<file path="src/rtl/lcd_pkg.sv">
// Shared definitions for the LCD message path: FSM encoding, idle code and event-to-code mapping.
// Also used by LCD1604_controller's message table.
package lcd_pkg;

  localparam logic [1:0] StIdle = 2'd0;
  localparam logic [1:0] StLoad = 2'd1;
  localparam logic [1:0] StShow = 2'd2;

  localparam logic [3:0] LcdIdleMsg = 4'd0;

  // Event index i is displayed as message code i+1; code 0 is reserved for idle.
  function automatic logic [3:0] evt_code(input int idx);
    return 4'(idx + 1);
  endfunction

endpackage

</file>
<file path="src/rtl/lcd_msg_scheduler_if.sv">
// Event/message bundle between the system event sources and the LCD message scheduler.
interface lcd_msg_scheduler_if #(
  parameter int unsigned NUM_EVT = 8
);
  logic [NUM_EVT-1:0] evt_i;
  logic [3:0]         mensaje;
  logic               ready_o;
  logic               fifo_full_o;
  logic               coalesce_o;

  modport master (
    output evt_i,
    input  mensaje, ready_o, fifo_full_o, coalesce_o
  );

  modport slave (
    input  evt_i,
    output mensaje, ready_o, fifo_full_o, coalesce_o
  );
endinterface

</file>
<file path="src/rtl/msg_fifo.sv">
// Synchronous circular-buffer FIFO with combinational head read and registered full flag.
module msg_fifo #(
  parameter int unsigned WIDTH = 4,
  parameter int unsigned DEPTH = 4
) (
  input  logic                   clk,
  input  logic                   reset,
  input  logic                   i_push,
  input  logic [WIDTH-1:0]       i_wdata,
  input  logic                   i_pop,
  output logic [WIDTH-1:0]       o_rdata,
  output logic [$clog2(DEPTH):0] o_count,
  output logic                   o_full
);
  localparam int unsigned AW = $clog2(DEPTH);
  localparam int unsigned CW = AW + 1;
  localparam logic [CW-1:0] FullCnt = CW'(DEPTH);

  logic [WIDTH-1:0] r_mem [DEPTH];
  logic [AW-1:0]    r_wr_ptr, r_rd_ptr;
  logic [CW-1:0]    r_count, w_count_d;
  logic             r_full;
  logic             w_wr, w_rd;

  // A push into a full buffer is legal when the head is consumed in the same cycle.
  assign w_wr = i_push & (~r_full | i_pop);
  assign w_rd = i_pop & (r_count != '0);

  always_comb begin
    w_count_d = r_count;
    case ({w_wr, w_rd})
      2'b10:   w_count_d = r_count + 1'b1;
      2'b01:   w_count_d = r_count - 1'b1;
      default: w_count_d = r_count;
    endcase
  end

  always_ff @(posedge clk or negedge reset) begin
    if (!reset) begin
      r_wr_ptr <= '0;
      r_rd_ptr <= '0;
      r_count  <= '0;
      r_full   <= 1'b0;
    end else begin
      if (w_wr) r_wr_ptr <= r_wr_ptr + 1'b1;
      if (w_rd) r_rd_ptr <= r_rd_ptr + 1'b1;
      r_count <= w_count_d;
      r_full  <= (w_count_d == FullCnt);
    end
  end

  always_ff @(posedge clk) begin
    if (w_wr) r_mem[r_wr_ptr] <= i_wdata;
  end

  assign o_rdata = r_mem[r_rd_ptr];
  assign o_count = r_count;
  assign o_full  = r_full;
endmodule

</file>
<file path="src/rtl/lcd_msg_scheduler.sv">
// Turns event pulses into queued 4-bit message codes, each held on mensaje for a dwell time.
// Optional macro LCD_MSG_DEDUP_EN drops a push that repeats the still-live last pushed code.
module lcd_msg_scheduler
  import lcd_pkg::*;
#(
  parameter int unsigned NUM_EVT      = 8,
  parameter int unsigned FIFO_DEPTH   = 4,
  parameter int unsigned DWELL_CYCLES = 50_000_000,
  parameter logic [3:0]  IDLE_MSG     = LcdIdleMsg
) (
  input  logic          clk,
  input  logic          reset,
  lcd_msg_scheduler_if.slave bus
);
  localparam int unsigned TW = $clog2(DWELL_CYCLES);
  localparam int unsigned CW = $clog2(FIFO_DEPTH) + 1;
  localparam logic [CW-1:0] DepthCnt  = CW'(FIFO_DEPTH);
  localparam logic [TW-1:0] TimerLoad = TW'(DWELL_CYCLES - 1);

  logic [NUM_EVT-1:0] r_pend, w_sel, w_clr;
  logic [3:0]         w_code, w_head;
  logic               w_any, w_grant, w_dup, w_push, w_pop;
  logic [CW-1:0]      w_count;
  logic               w_full;
  logic               r_coalesce;

  logic [1:0]    r_state, w_state_d;
  logic [3:0]    r_msg, w_msg_d;
  logic          r_ready, w_ready_d;
  logic [TW-1:0] r_timer, w_timer_d;

  // Lowest pending index wins: scan downwards so the last hit is the smallest.
  always_comb begin
    w_sel  = '0;
    w_code = '0;
    w_any  = 1'b0;
    for (int i = int'(NUM_EVT) - 1; i >= 0; i--) begin
      if (r_pend[i]) begin
        w_sel    = '0;
        w_sel[i] = 1'b1;
        w_code   = evt_code(i);
        w_any    = 1'b1;
      end
    end
  end

  assign w_pop   = (r_state == StLoad);
  assign w_grant = w_any & ((w_count < DepthCnt) | w_pop);
  assign w_clr   = w_grant ? w_sel : '0;
  assign w_push  = w_grant & ~w_dup;

`ifdef LCD_MSG_DEDUP_EN
  logic [3:0] r_last_code;

  // With an empty queue the last pushed entry is live only while it is being displayed.
  assign w_dup = w_grant & (w_code == r_last_code) & ((w_count != '0) | (r_state == StShow));

  always_ff @(posedge clk or negedge reset) begin
    if (!reset)      r_last_code <= IDLE_MSG;
    else if (w_push) r_last_code <= w_code;
  end
`else
  assign w_dup = 1'b0;
`endif

  always_ff @(posedge clk or negedge reset) begin
    if (!reset) begin
      r_pend     <= '0;
      r_coalesce <= 1'b0;
    end else begin
      // A fresh event on the bit being pushed re-arms it.
      r_pend     <= (r_pend & ~w_clr) | bus.evt_i;
      r_coalesce <= (|(bus.evt_i & r_pend & ~w_clr)) | w_dup;
    end
  end

  msg_fifo #(
    .WIDTH (4),
    .DEPTH (FIFO_DEPTH)
  ) u_fifo (
    .clk     (clk),
    .reset   (reset),
    .i_push  (w_push),
    .i_wdata (w_code),
    .i_pop   (w_pop),
    .o_rdata (w_head),
    .o_count (w_count),
    .o_full  (w_full)
  );

  always_comb begin
    w_state_d = r_state;
    w_msg_d   = r_msg;
    w_ready_d = r_ready;
    w_timer_d = r_timer;
    case (r_state)
      StIdle: begin
        w_msg_d   = IDLE_MSG;
        w_ready_d = 1'b1;
        if (w_count != '0) w_state_d = StLoad;
      end
      StLoad: begin
        w_msg_d   = w_head;
        w_ready_d = 1'b0;
        w_timer_d = TimerLoad;
        w_state_d = StShow;
      end
      StShow: begin
        w_ready_d = 1'b1;
        if (r_timer == '0) begin
          if (w_count != '0) begin
            w_state_d = StLoad;
          end else begin
            w_msg_d   = IDLE_MSG;
            w_ready_d = 1'b0;
            w_state_d = StIdle;
          end
        end else begin
          w_timer_d = r_timer - 1'b1;
        end
      end
      default: w_state_d = StIdle;
    endcase
  end

  always_ff @(posedge clk or negedge reset) begin
    if (!reset) begin
      r_state <= StIdle;
      r_msg   <= IDLE_MSG;
      r_ready <= 1'b0;
      r_timer <= '0;
    end else begin
      r_state <= w_state_d;
      r_msg   <= w_msg_d;
      r_ready <= w_ready_d;
      r_timer <= w_timer_d;
    end
  end

  assign bus.mensaje     = r_msg;
  assign bus.ready_o     = r_ready;
  assign bus.fifo_full_o = w_full;
  assign bus.coalesce_o  = r_coalesce;
endmodule

</file>
<file path="src/flat_wrapper.sv">
// flat-port wrapper written by rule: the top's interface ports become plain ports
module lcd_msg_scheduler_flat import lcd_pkg::*;
#(
  parameter int unsigned NUM_EVT      = 8,
  parameter int unsigned FIFO_DEPTH   = 4,
  parameter int unsigned DWELL_CYCLES = 50_000_000,
  parameter logic [3:0]  IDLE_MSG     = LcdIdleMsg
)
  (clk, reset, bus_evt_i, bus_mensaje, bus_ready_o, bus_fifo_full_o, bus_coalesce_o);
  lcd_msg_scheduler_if #(.NUM_EVT(NUM_EVT)) bus_i ();
  input  logic clk;
  input  logic reset;
  input wire logic [$bits(bus_i.evt_i)-1:0] bus_evt_i;
  output wire logic [$bits(bus_i.mensaje)-1:0] bus_mensaje;
  output wire logic [$bits(bus_i.ready_o)-1:0] bus_ready_o;
  output wire logic [$bits(bus_i.fifo_full_o)-1:0] bus_fifo_full_o;
  output wire logic [$bits(bus_i.coalesce_o)-1:0] bus_coalesce_o;
  assign bus_i.evt_i = bus_evt_i;
  assign bus_mensaje = bus_i.mensaje;
  assign bus_ready_o = bus_i.ready_o;
  assign bus_fifo_full_o = bus_i.fifo_full_o;
  assign bus_coalesce_o = bus_i.coalesce_o;
  lcd_msg_scheduler #(.NUM_EVT(NUM_EVT), .FIFO_DEPTH(FIFO_DEPTH), .DWELL_CYCLES(DWELL_CYCLES), .IDLE_MSG(IDLE_MSG)) u_core (.clk(clk), .reset(reset), .bus(bus_i));
endmodule
</file>
<file path="config.mk">
export PLATFORM = asap7
export DESIGN_NAME = lcd_msg_scheduler_flat
export DESIGN_NICKNAME = d
export VERILOG_FILES = /design/src/rtl/lcd_pkg.sv /design/src/rtl/lcd_msg_scheduler_if.sv /design/src/rtl/msg_fifo.sv /design/src/rtl/lcd_msg_scheduler.sv /design/src/flat_wrapper.sv
export SDC_FILE = /design/constraint.sdc
export NUM_CORES = 1
export LEC_CHECK = 0
export BUFFER_PORTS_ARGS = -buffer_cell BUFx2_ASAP7_75t_R
export CAP_MARGIN = 20
export CORE_ASPECT_RATIO = 1.5
export CORE_MARGIN = 1
export CORE_UTILIZATION = 50
export CORNER = BC
export CTS_CLUSTER_SIZE = 10
export DETAILED_ROUTE_END_ITERATION = 16
export PLACE_DENSITY = 0.71
export SYNTH_ARGS = -nofsm -noshare
export SYNTH_HDL_FRONTEND = slang
export SYNTH_SLANG_ARGS = --single-unit
</file>
<file path="constraint.sdc">
# times in ps, capacitances in fF
create_clock -name clk -period 340 [get_ports clk]
set_input_delay 17 -clock clk [delete_from_list [all_inputs] [get_ports clk]]
set_output_delay 17 -clock clk [all_outputs]
set_load 10 [all_outputs]
</file>
<file path="asap7_excerpts/config.mk">
# Some lines of asap7/config.mk
# A value set with ?= is a default, which the design's own settings replace.
export DONT_USE_CELLS          = *x1p*_ASAP7* *xp*_ASAP7*
export DONT_USE_CELLS          += SDF* ICG*
export MIN_ROUTING_LAYER       ?= M2
export MIN_CLK_ROUTING_LAYER   ?= M4
export MAX_ROUTING_LAYER       ?= M7
</file>
<file path="asap7_excerpts/tech.lef">
# Some lines of asap7/lef/asap7_tech_1x_201209.lef
LAYER M1
  TYPE ROUTING ;
  DIRECTION VERTICAL ;
  PITCH 0.036 ;
  WIDTH 0.018 ;
END M1
LAYER M2
  TYPE ROUTING ;
  DIRECTION HORIZONTAL ;
  WIDTH 0.018 ;
  PITCH 0.045 0.036 ;
END M2
LAYER M3
  TYPE ROUTING ;
  DIRECTION VERTICAL ;
  PITCH 0.036 ;
  WIDTH 0.018 ;
END M3
LAYER M4
  TYPE ROUTING ;
  DIRECTION HORIZONTAL ;
  PITCH 0.048 ;
  WIDTH 0.024 ;
END M4
LAYER M5
  TYPE ROUTING ;
  DIRECTION VERTICAL ;
  PITCH 0.048 ;
  WIDTH 0.024 ;
END M5
LAYER M6
  TYPE ROUTING ;
  DIRECTION HORIZONTAL ;
  PITCH 0.064 ;
  WIDTH 0.032 ;
END M6
LAYER M7
  TYPE ROUTING ;
  DIRECTION VERTICAL ;
  PITCH 0.064 ;
  WIDTH 0.032 ;
  TYPE ROUTING ;
  DIRECTION VERTICAL ;
END M7
# Some lines of asap7/lef/asap7sc7p5t_28_R_1x_220121a.lef
SITE asap7sc7p5t
  CLASS CORE ;
  SIZE 0.054 BY 0.270 ;
END asap7sc7p5t
</file>
<file path="asap7_excerpts/setRC.tcl">
# Some lines of asap7/setRC.tcl
# kohm/um and fF/um, for estimates until the routed wires are extracted.
set_layer_rc -layer M2 -resistance 4.62311E-02 -capacitance 1.84542E-01
set_layer_rc -layer M3 -resistance 3.63251E-02 -capacitance 1.53955E-01
set_layer_rc -layer M4 -resistance 2.03083E-02 -capacitance 1.89434E-01
set_layer_rc -layer M5 -resistance 1.93005E-02 -capacitance 1.71593E-01
set_layer_rc -layer M6 -resistance 1.18619E-02 -capacitance 1.76146E-01
set_layer_rc -layer M7 -resistance 1.25311E-02 -capacitance 1.47030E-01
set_wire_rc -signal -resistance 3.23151E-02 -capacitance 1.73323E-01
set_wire_rc -clock -resistance 5.13971E-02 -capacitance 1.44549E-01
</file>
<file path="asap7_excerpts/cells.lib">
/* Excerpt of the cell library that the flow read, with its values unchanged. Cells: for some kinds
   of gate, the type with the most instances after synthesis of run 1. Some cells of the worst setup
   path after layout of run 1 are included. Delay tables are given for some arcs of that path, cut
   to the rows and columns near its slews and loads. Of an arc's conditions, only those that set its
   delay on the path are kept. All files have the units and conditions of the first. Everything else
   is left out. */
/* asap7/lib/NLDM/asap7sc7p5t_AO_RVT_FF_nldm_211120.lib.gz */
library (asap7sc7p5t_AO_RVT_FF_nldm_211120) {
  delay_model : table_lookup;
  capacitive_load_unit (1,ff);
  leakage_power_unit : "1pW";
  time_unit : "1ps";
  voltage_unit : "1V";
  nom_temperature : 0;
  nom_voltage : 0.77;
  operating_conditions (PVT_0P77V_0C) {
    process : 1;
    temperature : 0;
    voltage : 0.77;
  }
  lu_table_template (delay_template_7x7_x1) {
    variable_1 : input_net_transition;
    variable_2 : total_output_net_capacitance;
  }
  cell (AO221x2_ASAP7_75t_R) {
    area : 0.16038;
    pin (Y) {
      direction : output;
      function : "(A1 * A2) + (B1 * B2) + (C)";
      max_capacitance : 92.16;
      timing () {
        related_pin : "A2";
        timing_sense : positive_unate;
        timing_type : combinational;
        when : "(A1 * !B1 * !B2 * !C)";
        cell_rise (delay_template_7x7_x1) {
          index_1 ("20, 40");
          index_2 ("1.44, 2.88");
          values ( \
            "26.6359, 29.5339", \
            "30.2291, 33.1518" \
          );
        }
      }
    }
    pin (A1) {
      direction : input;
      capacitance : 0.523944;
      rise_capacitance : 0.516695;
      fall_capacitance : 0.523944;
    }
    pin (A2) {
      direction : input;
      capacitance : 0.489429;
      rise_capacitance : 0.487333;
      fall_capacitance : 0.489429;
    }
    pin (B1) {
      direction : input;
      capacitance : 0.570629;
      rise_capacitance : 0.570541;
      fall_capacitance : 0.570629;
    }
    pin (B2) {
      direction : input;
      capacitance : 0.537131;
      rise_capacitance : 0.537131;
      fall_capacitance : 0.532441;
    }
    pin (C) {
      direction : input;
      capacitance : 0.533998;
      rise_capacitance : 0.526702;
      fall_capacitance : 0.533998;
    }
  }
  cell (AOI21x1_ASAP7_75t_R) {
    area : 0.11664;
    pin (Y) {
      direction : output;
      function : "(!A1 * !B) + (!A2 * !B)";
      max_capacitance : 23.04;
      timing () {
        related_pin : "A1";
        timing_sense : negative_unate;
        timing_type : combinational;
        cell_fall (delay_template_7x7_x1) {
          index_1 ("40, 80");
          index_2 ("11.52, 23.04");
          values ( \
            "38.7361, 61.7303", \
            "49.7309, 74.2689" \
          );
        }
      }
    }
    pin (A1) {
      direction : input;
      capacitance : 1.23979;
      rise_capacitance : 1.22328;
      fall_capacitance : 1.23979;
    }
    pin (A2) {
      direction : input;
      capacitance : 1.08977;
      rise_capacitance : 1.08884;
      fall_capacitance : 1.08977;
    }
    pin (B) {
      direction : input;
      capacitance : 1.24162;
      rise_capacitance : 1.24162;
      fall_capacitance : 1.23913;
    }
  }
}
/* asap7/lib/NLDM/asap7sc7p5t_INVBUF_RVT_FF_nldm_220122.lib.gz */
library (asap7sc7p5t_INVBUF_RVT_FF_nldm_211120) {
  cell (INVx1_ASAP7_75t_R) {
    area : 0.04374;
    leakage_power () {
      value : 32.6162;
    }
    pin (Y) {
      direction : output;
      function : "!A";
      max_capacitance : 46.08;
    }
    pin (A) {
      direction : input;
      capacitance : 0.683716;
      rise_capacitance : 0.683678;
      fall_capacitance : 0.683716;
    }
  }
}
/* asap7/lib/NLDM/asap7sc7p5t_SIMPLE_RVT_FF_nldm_211120.lib.gz */
library (asap7sc7p5t_SIMPLE_RVT_FF_nldm_250407) {
  lu_table_template (delay_template_7x7) {
    variable_1 : input_net_transition;
    variable_2 : total_output_net_capacitance;
  }
  cell (AND5x2_ASAP7_75t_R) {
    area : 0.2916;
    pin (Y) {
      direction : output;
      function : "(A * B * C * D * E)";
      max_capacitance : 368.64;
      timing () {
        related_pin : "E";
        timing_sense : positive_unate;
        timing_type : combinational;
        cell_rise (delay_template_7x7) {
          index_1 ("20, 40, 80");
          index_2 ("5.76, 11.52, 23.04");
          values ( \
            "37.9501, 47.04, 63.2101", \
            "39.7124, 48.8193, 65.0136", \
            "41.7991, 51.0256, 67.3478" \
          );
        }
      }
    }
    pin (A) {
      direction : input;
      capacitance : 1.08663;
      rise_capacitance : 1.08328;
      fall_capacitance : 1.08663;
    }
    pin (B) {
      direction : input;
      capacitance : 1.0386;
      rise_capacitance : 1.0386;
      fall_capacitance : 1.00759;
    }
    pin (C) {
      direction : input;
      capacitance : 1.07039;
      rise_capacitance : 1.07039;
      fall_capacitance : 1.03911;
    }
    pin (D) {
      direction : input;
      capacitance : 1.03709;
      rise_capacitance : 1.03709;
      fall_capacitance : 1.00225;
    }
    pin (E) {
      direction : input;
      capacitance : 1.02537;
      rise_capacitance : 1.02537;
      fall_capacitance : 0.990492;
    }
  }
  cell (NAND2x1_ASAP7_75t_R) {
    area : 0.08748;
    cell_leakage_power : 73.0228;
    leakage_power () {
      value : 73.0228;
    }
    pin (Y) {
      direction : output;
      function : "(!A) + (!B)";
      max_capacitance : 46.08;
      timing () {
        related_pin : "A";
        timing_sense : negative_unate;
        timing_type : combinational;
        cell_rise (delay_template_7x7) {
          index_1 ("40, 80, 160");
          index_2 ("0.72, 1.44");
          values ( \
            "16.4925, 19.5726", \
            "22.6271, 26.6672", \
            "31.9254, 37.2873" \
          );
        }
      }
    }
    pin (A) {
      direction : input;
      capacitance : 1.07898;
      rise_capacitance : 1.07898;
      fall_capacitance : 1.04531;
    }
    pin (B) {
      direction : input;
      capacitance : 1.08055;
      rise_capacitance : 1.07894;
      fall_capacitance : 1.08055;
    }
  }
}
/* asap7/lib/NLDM/asap7sc7p5t_SEQ_RVT_FF_nldm_220123.lib */
library (asap7sc7p5t_SEQ_RVT_FF_nldm_220123) {
  lu_table_template (delay_template_7x7) {
    variable_1 : input_net_transition;
    variable_2 : total_output_net_capacitance;
  }
  cell (DFFASRHQNx1_ASAP7_75t_R) {
    area : 0.37908;
    leakage_power () {
      value : 190.671;
    }
    pin (QN) {
      direction : output;
      function : "IQN";
      max_capacitance : 46.08;
      timing () {
        related_pin : "CLK";
        timing_sense : non_unate;
        timing_type : rising_edge;
        cell_rise (delay_template_7x7) {
          index_1 ("5, 10, 20");
          index_2 ("5.76, 11.52");
          values ( \
            "55.9834, 72.4464", \
            "57.5094, 74.0094", \
            "60.2201, 76.7139" \
          );
        }
      }
    }
    pin (CLK) {
      direction : input;
      capacitance : 0.503152;
      rise_capacitance : 0.503152;
      fall_capacitance : 0.502958;
    }
    pin (D) {
      direction : input;
      capacitance : 0.623429;
      rise_capacitance : 0.623429;
      fall_capacitance : 0.620511;
    }
    pin (RESETN) {
      direction : input;
      capacitance : 0.802909;
      rise_capacitance : 0.802909;
      fall_capacitance : 0.800303;
    }
    pin (SETN) {
      direction : input;
      capacitance : 1.16446;
      rise_capacitance : 1.16211;
      fall_capacitance : 1.16446;
    }
    ff (IQN,IQNN) {
      clear : "!SETN";
      clocked_on : "CLK";
      next_state : "!D";
      preset : "!RESETN";
    }
  }
}
</file>
**After elaboration in Yosys (flattened, before gate mapping)**

Memories as Yosys holds them, arrays and structs flattened.
Cells that the tools add are included.
W data, S select, Z words.

- $add $sub $neg: 5
- Multiply operators: 0
- Divide/modulo/power cells: 0
- $lt $le $gt $ge: 1
- Equality and inequality tests: 9
- Shift operators: 0
- Muxes and demuxes: 40
- Bitwise logic cells: 11
- Reduce and logical (&&, ||, !) cells: 9

Operator list:

| kind | count |
|---|---|
| $mux W8 | 9 |
| $pmux W26 S2 | 1 |
| $mux W4 | 10 |
| $logic_not A26 Y1 | 1 |
| $mux W26 | 1 |
| $sub A26 B1 Y26 const B | 1 |
| $and A8 B8 Y8 | 3 |
| $mux W1 | 13 |
| $pmux W4 S3 | 1 |
| $not A8 Y8 | 1 |
| $or A8 B8 Y8 | 1 |
| $reduce_or A8 Y1 | 1 |
| $ne A2 B2 Y1 const B | 3 |
| $pmux W2 S3 | 1 |
| $pmux W3 S2 | 1 |
| $reduce_bool A3 Y1 | 2 |
| $add A2 B1 Y2 const B | 2 |
| $eq A2 B1 Y1 const B | 2 |
| $eq A2 B2 Y1 const B | 2 |
| $mux W2 | 2 |
| $reduce_and A2 Y1 | 2 |
| $add A3 B1 Y3 const B | 1 |
| $and A1 B1 Y1 | 3 |
| $eq A3 B3 Y1 const B | 1 |
| 9 further kinds | 10 |

- Register bits: 50
- Bits in latches: 0
- RAM bits: 16
- Memory bits (read-only): 0
- Input bits: 10
- Word-level logic and storage cells: 86
- Memories kept: 1

Memory list:

| memory | depth | width | read ports | clocked after Yosys merged registers in | wr ports | RTL line | RTL |
|---|---|---|---|---|---|---|---|
| u_core.u_fifo.r_mem | 4 | 4 | 1 | 0 | 1 | msg_fifo.sv:19 | `logic [WIDTH-1:0] r_mem [DEPTH];` |

**Longest topological paths before layout**

Gate-level depths: netlist of run 1.

- Depth in word-level cells: 13
- Gate-level depth with buffers: 7

**Cells and area by module**

Synthesis of run 1 repeated with hierarchy kept, for this count alone.

- Cell total of the unflattened synthesis: 409
- Area, all modules: 56.512 um^2

Modules (own cells, without submodules):

| module | times used | cells each | area an instance (um^2) | sequential area each (um^2) |
|---|---|---|---|---|
| lcd_msg_scheduler | 1 | 273 | 38.550 | 15.921 |
| msg_fifo | 1 | 136 | 17.963 | 7.698 |

**Least setup slack after synthesis of run 1**

Ideal clock, no wire load.

- Kind: flip-flop to flip-flop
- Start: register u_core.r_timer[0]
- End: register u_core.r_timer[18]
- Library setup time: 14.6 ps
- Arrival: 205.7 ps
- Required time: 325.4 ps
- Slack: 119.6 ps
- Stages on the path, launching flop included: 8
- Clock period less this slack: 220.4 ps
- Cells stage by stage: DFFASRHQNx1 > BUFx6f > AND5x2 > AND5x2 > BUFx6f > AND4x1 > AND3x1 > AO21x2

- Longest elaborated chain between the ends: 3

Ends and longest elaborated chain:

| what | RTL line | RTL |
|---|---|---|
| start: declaration | lcd_msg_scheduler.sv:30 | `logic [TW-1:0] r_timer, w_timer_d;` |
| start signal: assignment | lcd_msg_scheduler.sv:136 | `r_timer <= w_timer_d;` |
| $sub A26 B1 Y26 / $logic_not A26 Y1 (equally long branches) | lcd_msg_scheduler.sv:119, lcd_msg_scheduler.sv:110 |  |
| $mux W26 / $ne A2 B2 Y1 (equally long branches) | -- |  |
| $pmux W26 S2 / $reduce_and A2 Y1 (equally long branches) | -- |  |

Several ways; a longest one is shown, not always the timed one. The select of a mux whose other input is x is not followed.
A chain may end at the register's enable or synchronous reset.

**Worst setup path after layout of run 1**

- Start: register u_core.r_timer[0]
- End: register u_core.r_timer[19]

The elaborated chain is that of the path after synthesis.

**Use of the excerpt's cells after synthesis of run 1**

Cells by type:

| library cell | count | area of all instances (um^2) |
|---|---|---|
| DFFASRHQNx1 | 50 | 18.954 |
| INVx1 | 46 | 2.012 |
| NAND2x1 | 37 | 3.237 |
| AOI21x1 | 11 | 1.283 |
| AND5x2 | 3 | 0.875 |
| AO221x2 | 1 | 0.160 |
| types not in the excerpt (28) | 234 | 26.827 |
| total | 382 | 53.348 |

**Cell delays on the worst setup path of the routed design of run 1**

With extracted wires. A load is pins plus wire; the timer also models wire resistance, so a delay can differ from the table's value at that load.

- Kind: flip-flop to flip-flop
- Clock arrival at the launching flip-flop: 46.0 ps

Arc by arc:

| library cell | timing arc | transitions | input wire delay (ps) | input slew (ps) | load (fF) | cell delay (ps) |
|---|---|---|---|---|---|---|
| DFFASRHQNx1 | CLK->QN | rise->rise | 0.0 | 16.5 | 5.83 | 59.3 |
| AND5x2 | E->Y | rise->rise | 0.4 | 45.0 | 8.75 | 44.3 |
| AND5x2 | E->Y | rise->rise | 1.2 | 35.7 | 12.29 | 48.7 |
| AOI21x1 | A1->Y | rise->fall | 1.2 | 46.3 | 15.71 | 48.1 |
| NAND2x1 | A->Y | fall->rise | 0.6 | 80.8 | 1.33 | 26.1 |
| AO221x2 | A2->Y | rise->rise | 0.1 | 27.4 | 0.78 | 26.6 |

- Arrival: 302.6 ps
- Required time: 373.5 ps
- Slack: 70.9 ps

==> run metrics, run 1 <==
Setup TNS Final 0 ps; post-synthesis cell type count 34; Post-CTS Hold Buffers 16; Post-Route WL around 960 um; total chip power approximately 0.5 mW; Final min period approximately 270 ps; Overflow after GRT 0; reg2reg start u_core.r_timer[0]; Int Power between 0.3 and 0.4 mW; Max Root-Sink Buffers 2; crit path DAT between 300 and 400 ps; worst reg2reg path depth 5; post-DP HPWL approximately 660 um; PortBufs 16; RSZ-0062 raised after global routing false; clock power share between 40% and 50%; boundary pin count 17; Synth Instances roughly 380; fillers between 500 and 600; Finished Cell Area between 60 and 70 sq um; CTS root buf BUFx4; Worst VDD drop approximately 0.0025 V; M3 wire len 556 um; Nets roughly 470; status finished clean; register bit total from synthesis 66; Final Setup Violations 0; per-cell routed wire length around 1.7 um; highest routing layer actually used M5; critical path start-end classification reg2reg; total CTS buffers 9; M4 wire len 62 um; reg2reg end u_core.r_timer[19]; GR Util All Layers around 8.2%; fmax between 3000 and 4000 MHz; Slew Viols, Final 0; Post-Syn Area between 50 and 60 sq um; flop-to-flop setup slack just over 70 ps; CP startpoint kind register; CP required between 300 and 400 ps; Hold WS approximately 0.77 ps; clock skew approximately 2.8 ps; fin util 58.6%; Clk pin slew, worst setup/hold paths 17 ps; pwr/cell area ~8200 nW/um^2; vias in the first global route about 3600; placed insts 523; max capacitance violation total 0; core box area between 100 and 150 sq um; Tcrit/Tclk final between 70% and 80%; die area between 150 and 200 sq um; Initial Util 51.3%; Combinational Power Share between 6 and 7%; vias between 3000 and 4000; H-tree depth 3; Post-CTS Resized 0; share of layout cells above drive strength 1 about 27%; Setup WS post-layout between 70 and 80 ps; Final Instance Count excl. Fillers approximately 560; first-pass detailed-route iteration total 4; Switching Fraction between 20% and 30%; Flop pwr share between 40% and 50%; critical path fanouts, max 17; Setup WS pre-CTS between 70 and 80 ps; Main synth FF type DFFASRHQNx1; # diodes 0; Vias/cell 6.75; Avg Synthesized Cell Area between 0.1 and 0.15 sq um; Async S/R FF share, synth about three quarters; initial detailed-routing violation count just under 100; # clock sinks between 60 and 70; die height roughly 15 um; synth warn 1; RD Place Congestion around 0.53; Worst-Skew Late Latency about 47 ps; CP Capture Type register; Final Hold Fails 0; first-pass GRT wire length ~1600 um; Rows 46; # DRC 0; slew margin rel. around half; Worst-Margin Slew approximately 160 ps; TritonCTS clock tree built; post-synthesis sequential area ratio 44.3%; area grow syn2layout 14.3%; largest net degree at the start of global routing 51; most frequent cells in the layout 50 x DFFASRHQNx1, 50 x TIEHIx1, 46 x INVx1; DP Area between 50 and 60 sq um; WL M2 between 300 and 400 um; worst min path class in2async; setup bufs post-CTS 0; net switching power about 0.13 mW; Static Leak 33.8 nW; ANT nets after route 0; die width 10.4 um
==> Yosys cell counts (all sizes together), types with 11 or more instances <==
| master | count | area [sq um] |
|---|---|---|
| DFFHQN | 16 | 4.67 |
| BUF | 19 | 1.65 |
| INV | 46 | 2.01 |
| DFFASRHQN | 50 | 19.0 |
| OAI21 | 14 | 1.63 |
| AO21 | 36 | 3.18 |
| OA21 | 27 | 2.76 |
| NOR2 | 11 | 0.962 |
| AND4 | 18 | 1.94 |
| NAND2 | 37 | 3.24 |
| AND3 | 24 | 2.10 |
| AOI21 | 11 | 1.28 |
==> final cells by class <==
type | count | area [sq um] | area share (%)
Tap cell | 92 | 2.68 | 4.40
Sequential cell | 66 | 23.6 | 38.7
Tie cell | 50 | 2.19 | 3.59
Clock buffer | 12 | 1.55 | 2.54
Multi-Input combinational cell | 250 | 26.0 | 42.7
Timing Repair Buffer | 35 | 2.60 | 4.26
Inverter | 46 | 2.01 | 3.30
Clock inverter | 4 | 0.292 | 0.478
==> worst max path at each step <==
stage                                  from                  to  slack [ps]  depth (start not counted)
after floorplan           u_core.r_timer[0]  u_core.r_timer[18]         120                          7
after global placement    u_core.r_timer[0]  u_core.r_timer[19]          78                          5
after detailed placement  u_core.r_timer[0]  u_core.r_timer[19]          75                          5
after CTS                 u_core.r_timer[0]  u_core.r_timer[19]          72                          5
after global routing      u_core.r_timer[0]  u_core.r_timer[19]          62                          5
final                     u_core.r_timer[0]  u_core.r_timer[19]          71                          5
==> registers in the layout, indices dropped and copies added, names as in the netlist <==
name / count
u_core.u_fifo.o_full: 1
u_core.u_fifo.r_mem: 16
u_core.u_fifo.r_rd_ptr: 2
u_core.r_state: 2
u_core.r_timer: 26
u_core.r_pend: 8
u_core.bus.coalesce_o: 1
u_core.bus.mensaje: 4
u_core.bus.ready_o: 1
u_core.u_fifo.o_count: 3
u_core.u_fifo.r_wr_ptr: 2
==> logic make-up (layout without fill, tap and decap cells) <==
family	Yosys count	count (layout)	synth area share [%]
AND/OR/NAND/NOR	137	137	25.7
buffers and inverters	65	97	6.86
AO/OA/AOI/OAI	107	107	21.3
other	1	50	0.0820
XOR/XNOR	6	6	1.80
flip-flops	66	66	44.3
==> power by group through the flow <==
stage	Sequential (mW)	Combinational, mW	Clock [mW]
finish	0.239	0.0309	0.231
global route	0.239	0.0327	0.244
CTS	0.239	0.0305	0.234
detailed placement	0.246	0.0265	0
global placement	0.246	0.0264	0
floorplan	0.246	0.0180	0
==> routing by layer <==
layer  vias up  GRT usage, %
M6           0             0
M4          26          2.18
M7           -             0
M2        2110          15.2
M5           0          2.89
M3         169          19.0
M1        1439             -
==> worst max-delay path: stages, from the launching register on <==
cell and delay [ps]:
DFFASRHQNx1 59, AND5x2 44, AND5x2 49, AOI21x1 48
NAND2x1 26, AO221x2 27
Power figures use the tool's default switching activity.
==> run 2: changes to the inputs <==
- clock period: 340 -> 250 ps (I/O delays scaled with it)
==> run metrics, run 2 (synthesized netlist as in run 1, its figures left out) <==
status finished clean; Top reg by flops u_core.r_timer; per-cell routed wire length 1.72 um (-1.2%); die area 153 sq um (unchanged); max reg flops 26 (unchanged); Worst VDD drop 0.00350 V (+38%); initial detailed-routing violation count 101 (+4.1%); die width 10.4 um (unchanged); M3 wire len 562 um (+1.1%); GR Util All Layers 8.11% (-0.040 points); Overflow after GRT 0 (unchanged); crit path capture u_core.r_timer[8]; clock skew 3.67 ps (+0.841 ps); net switching power 0.189 mW (+42%); crit path DAT 262 ps (-41 ps); critical path's largest stage delay 53 ps (-6 ps); post-DP HPWL 697 um (+5.1%); slew margin rel. 48.1% (-0.69 points); Slew Viols, Final 0 (unchanged); boundary pin count 17 (unchanged); Clk pin slew, worst setup/hold paths 19 ps (about the same); Int Power 0.600 mW (+63%); CP Capture Type register; # diodes 0 (unchanged); Vias/cell 6.59 (-2.2%); CP required 284 ps (-90 ps); Switching Fraction 24.0% (-2.7 points); worst min path class in2reg; DP Area 59.1 sq um (+1.9%); max capacitance violation total 0 (unchanged); CTS root buf BUFx4; vias 3772 (+0.75%); setup bufs post-CTS 0 (unchanged); first-pass GRT wire length 1600 um (+0.19%); total CTS buffers 9 (unchanged); Combinational Power Share 5.3% (-0.9 points); Static Leak 36.7 nW (+8.7%); Flop pwr share 41.2% (-6.5 points); Worst-Margin Slew 166 ps (+2.20 ps); Regs by FF count u_core.r_timer (26), u_core.u_fifo.r_mem (16), u_core.r_pend (8); Final Hold Fails 0 (unchanged); share of layout cells above drive strength 1 29.4% (+2.6 points); Post-CTS Resized 0 (unchanged); Final min period 228 ps (-41.1 ps); Post-Route WL 981 um (+1.9%); # DRC 0 (unchanged); Initial Util 51.3% (unchanged); clock power share 53.5% (+7.3 points); Setup TNS Final 0 ps (unchanged); fillers 555 (-3.8%); worst reg2reg path depth 5 (unchanged); critical path fanouts, max 12 (-5); # clock sinks 66 (unchanged); largest net degree at the start of global routing 51 (unchanged); fmax 4380 MHz (+18%); Max Root-Sink Buffers 2 (unchanged); CP startpoint kind register; die height 14.7 um (unchanged); Worst-Skew Late Latency 48 ps (about the same); RSZ-0062 raised after global routing false; ANT nets after route 0 (unchanged); WL M2 329 um (+2.2%); reg2reg end u_core.r_timer[8]; PortBufs 16 (unchanged); reg2reg start u_core.r_timer[3]; Worst setup startpoint u_core.r_timer[3]; TritonCTS clock tree built; Rows 46 (unchanged); total chip power 0.790 mW (+57%); Final Setup Violations 0 (unchanged); M4 wire len 62 um (unchanged); slowest cell on the critical path DFFASRHQNx1; core box area 104 sq um (unchanged); Tcrit/Tclk final 91.2% (+12 points); Nets 485 (+3.6%); vias in the first global route 3580 (-0.42%); flop-to-flop setup slack 22 ps (-49 ps); pwr/cell area 12500 nW/um^2 (+52%); first-pass detailed-route iteration total 4 (unchanged); CP cell instances AND5x2 > AND5x2 > AO21x1 > OR2x2 > AO21x1; RD Place Congestion 0.528 (-0.26%); H-tree depth 3 (unchanged); most frequent cells in the layout 50 x DFFASRHQNx1, 50 x TIEHIx1, 46 x INVx1; Finished Cell Area 63.2 sq um (+3.7%); critical path start-end classification reg2reg; area grow syn2layout 18.4%
run 2: layout make-up:
class,instances,area [sq um],share of cell area (%)
inverter,46,2.01,3.18
tap,92,2.68,4.25
sequential,66,23.6,37.4
tie,50,2.19,3.46
multi-input combinational,250,26.0,41.2
timing repair buffer,52,4.07,6.44
clock inverter,3,0.248,0.392
clock buffer,13,2.35,3.71
run 2: timing repair:
action                                  CTS  global route
hold endpoints to repair                 10             0
hold buffers                             21             0
endpoints found under the setup margin    0             0
run 2: how the worst min path moves through the flow:
stage	cells past startpoint	end	start
after floorplan	0	u_core.bus.coalesce_o	reset
after global placement	2	u_core.r_pend[7]	bus_evt_i[7]
after detailed placement	2	u_core.r_pend[7]	bus_evt_i[7]
after CTS	5	u_core.r_pend[4]	bus_evt_i[4]
after global routing	4	u_core.r_pend[2]	bus_evt_i[2]
final	5	u_core.r_pend[4]	bus_evt_i[4]
run 2: power groups by stage:
stage          Sequential (mW)  Combinational [mW]  Clock (mW)
6_report                 0.325              0.0420       0.423
3_3_place_gp             0.335              0.0358           0
3_5_place_dp             0.335              0.0360           0
2_1_floorplan            0.334              0.0245           0
4_1_cts                  0.325              0.0418       0.426
5_1_grt                  0.325              0.0445       0.437
run 2: routing by layer:
layer  global-route usage, %  vias up  part of all wire (%)
M6                         0        0                     0
M1                         -     1473                     -
M7                         0        -                     0
M3                      19.0      179                    57
M5                      2.57        0                   2.7
M2                      15.7     2095                    34
M4                      1.81       25                   6.3
run 2: metrics by stage:
| step | hold slack (ps) | std cells | setup slack [ps] | utilization (%) |
|---|---|---|---|---|
| floorplan | -4.40 | 431 | 29.6 | - |
| detailed placement | 26.7 | 535 | 27.4 | 56.8 |
| global route | 1.85 | 572 | 17.4 | 60.8 |
| CTS | 2.07 | 572 | 22.8 | 60.8 |
| global placement | 26.5 | 535 | 30.5 | 56.8 |
| finish | 2.68 | 572 | 21.9 | 60.8 |
run 2: critical path, delay by kind of cell, from the launching register on:
kind / cells / cell delay, ps
AO/OA/AOI/OAI: 2 / 55
AND/OR/NAND/NOR: 3 / 103
flip-flops: 1 / 53
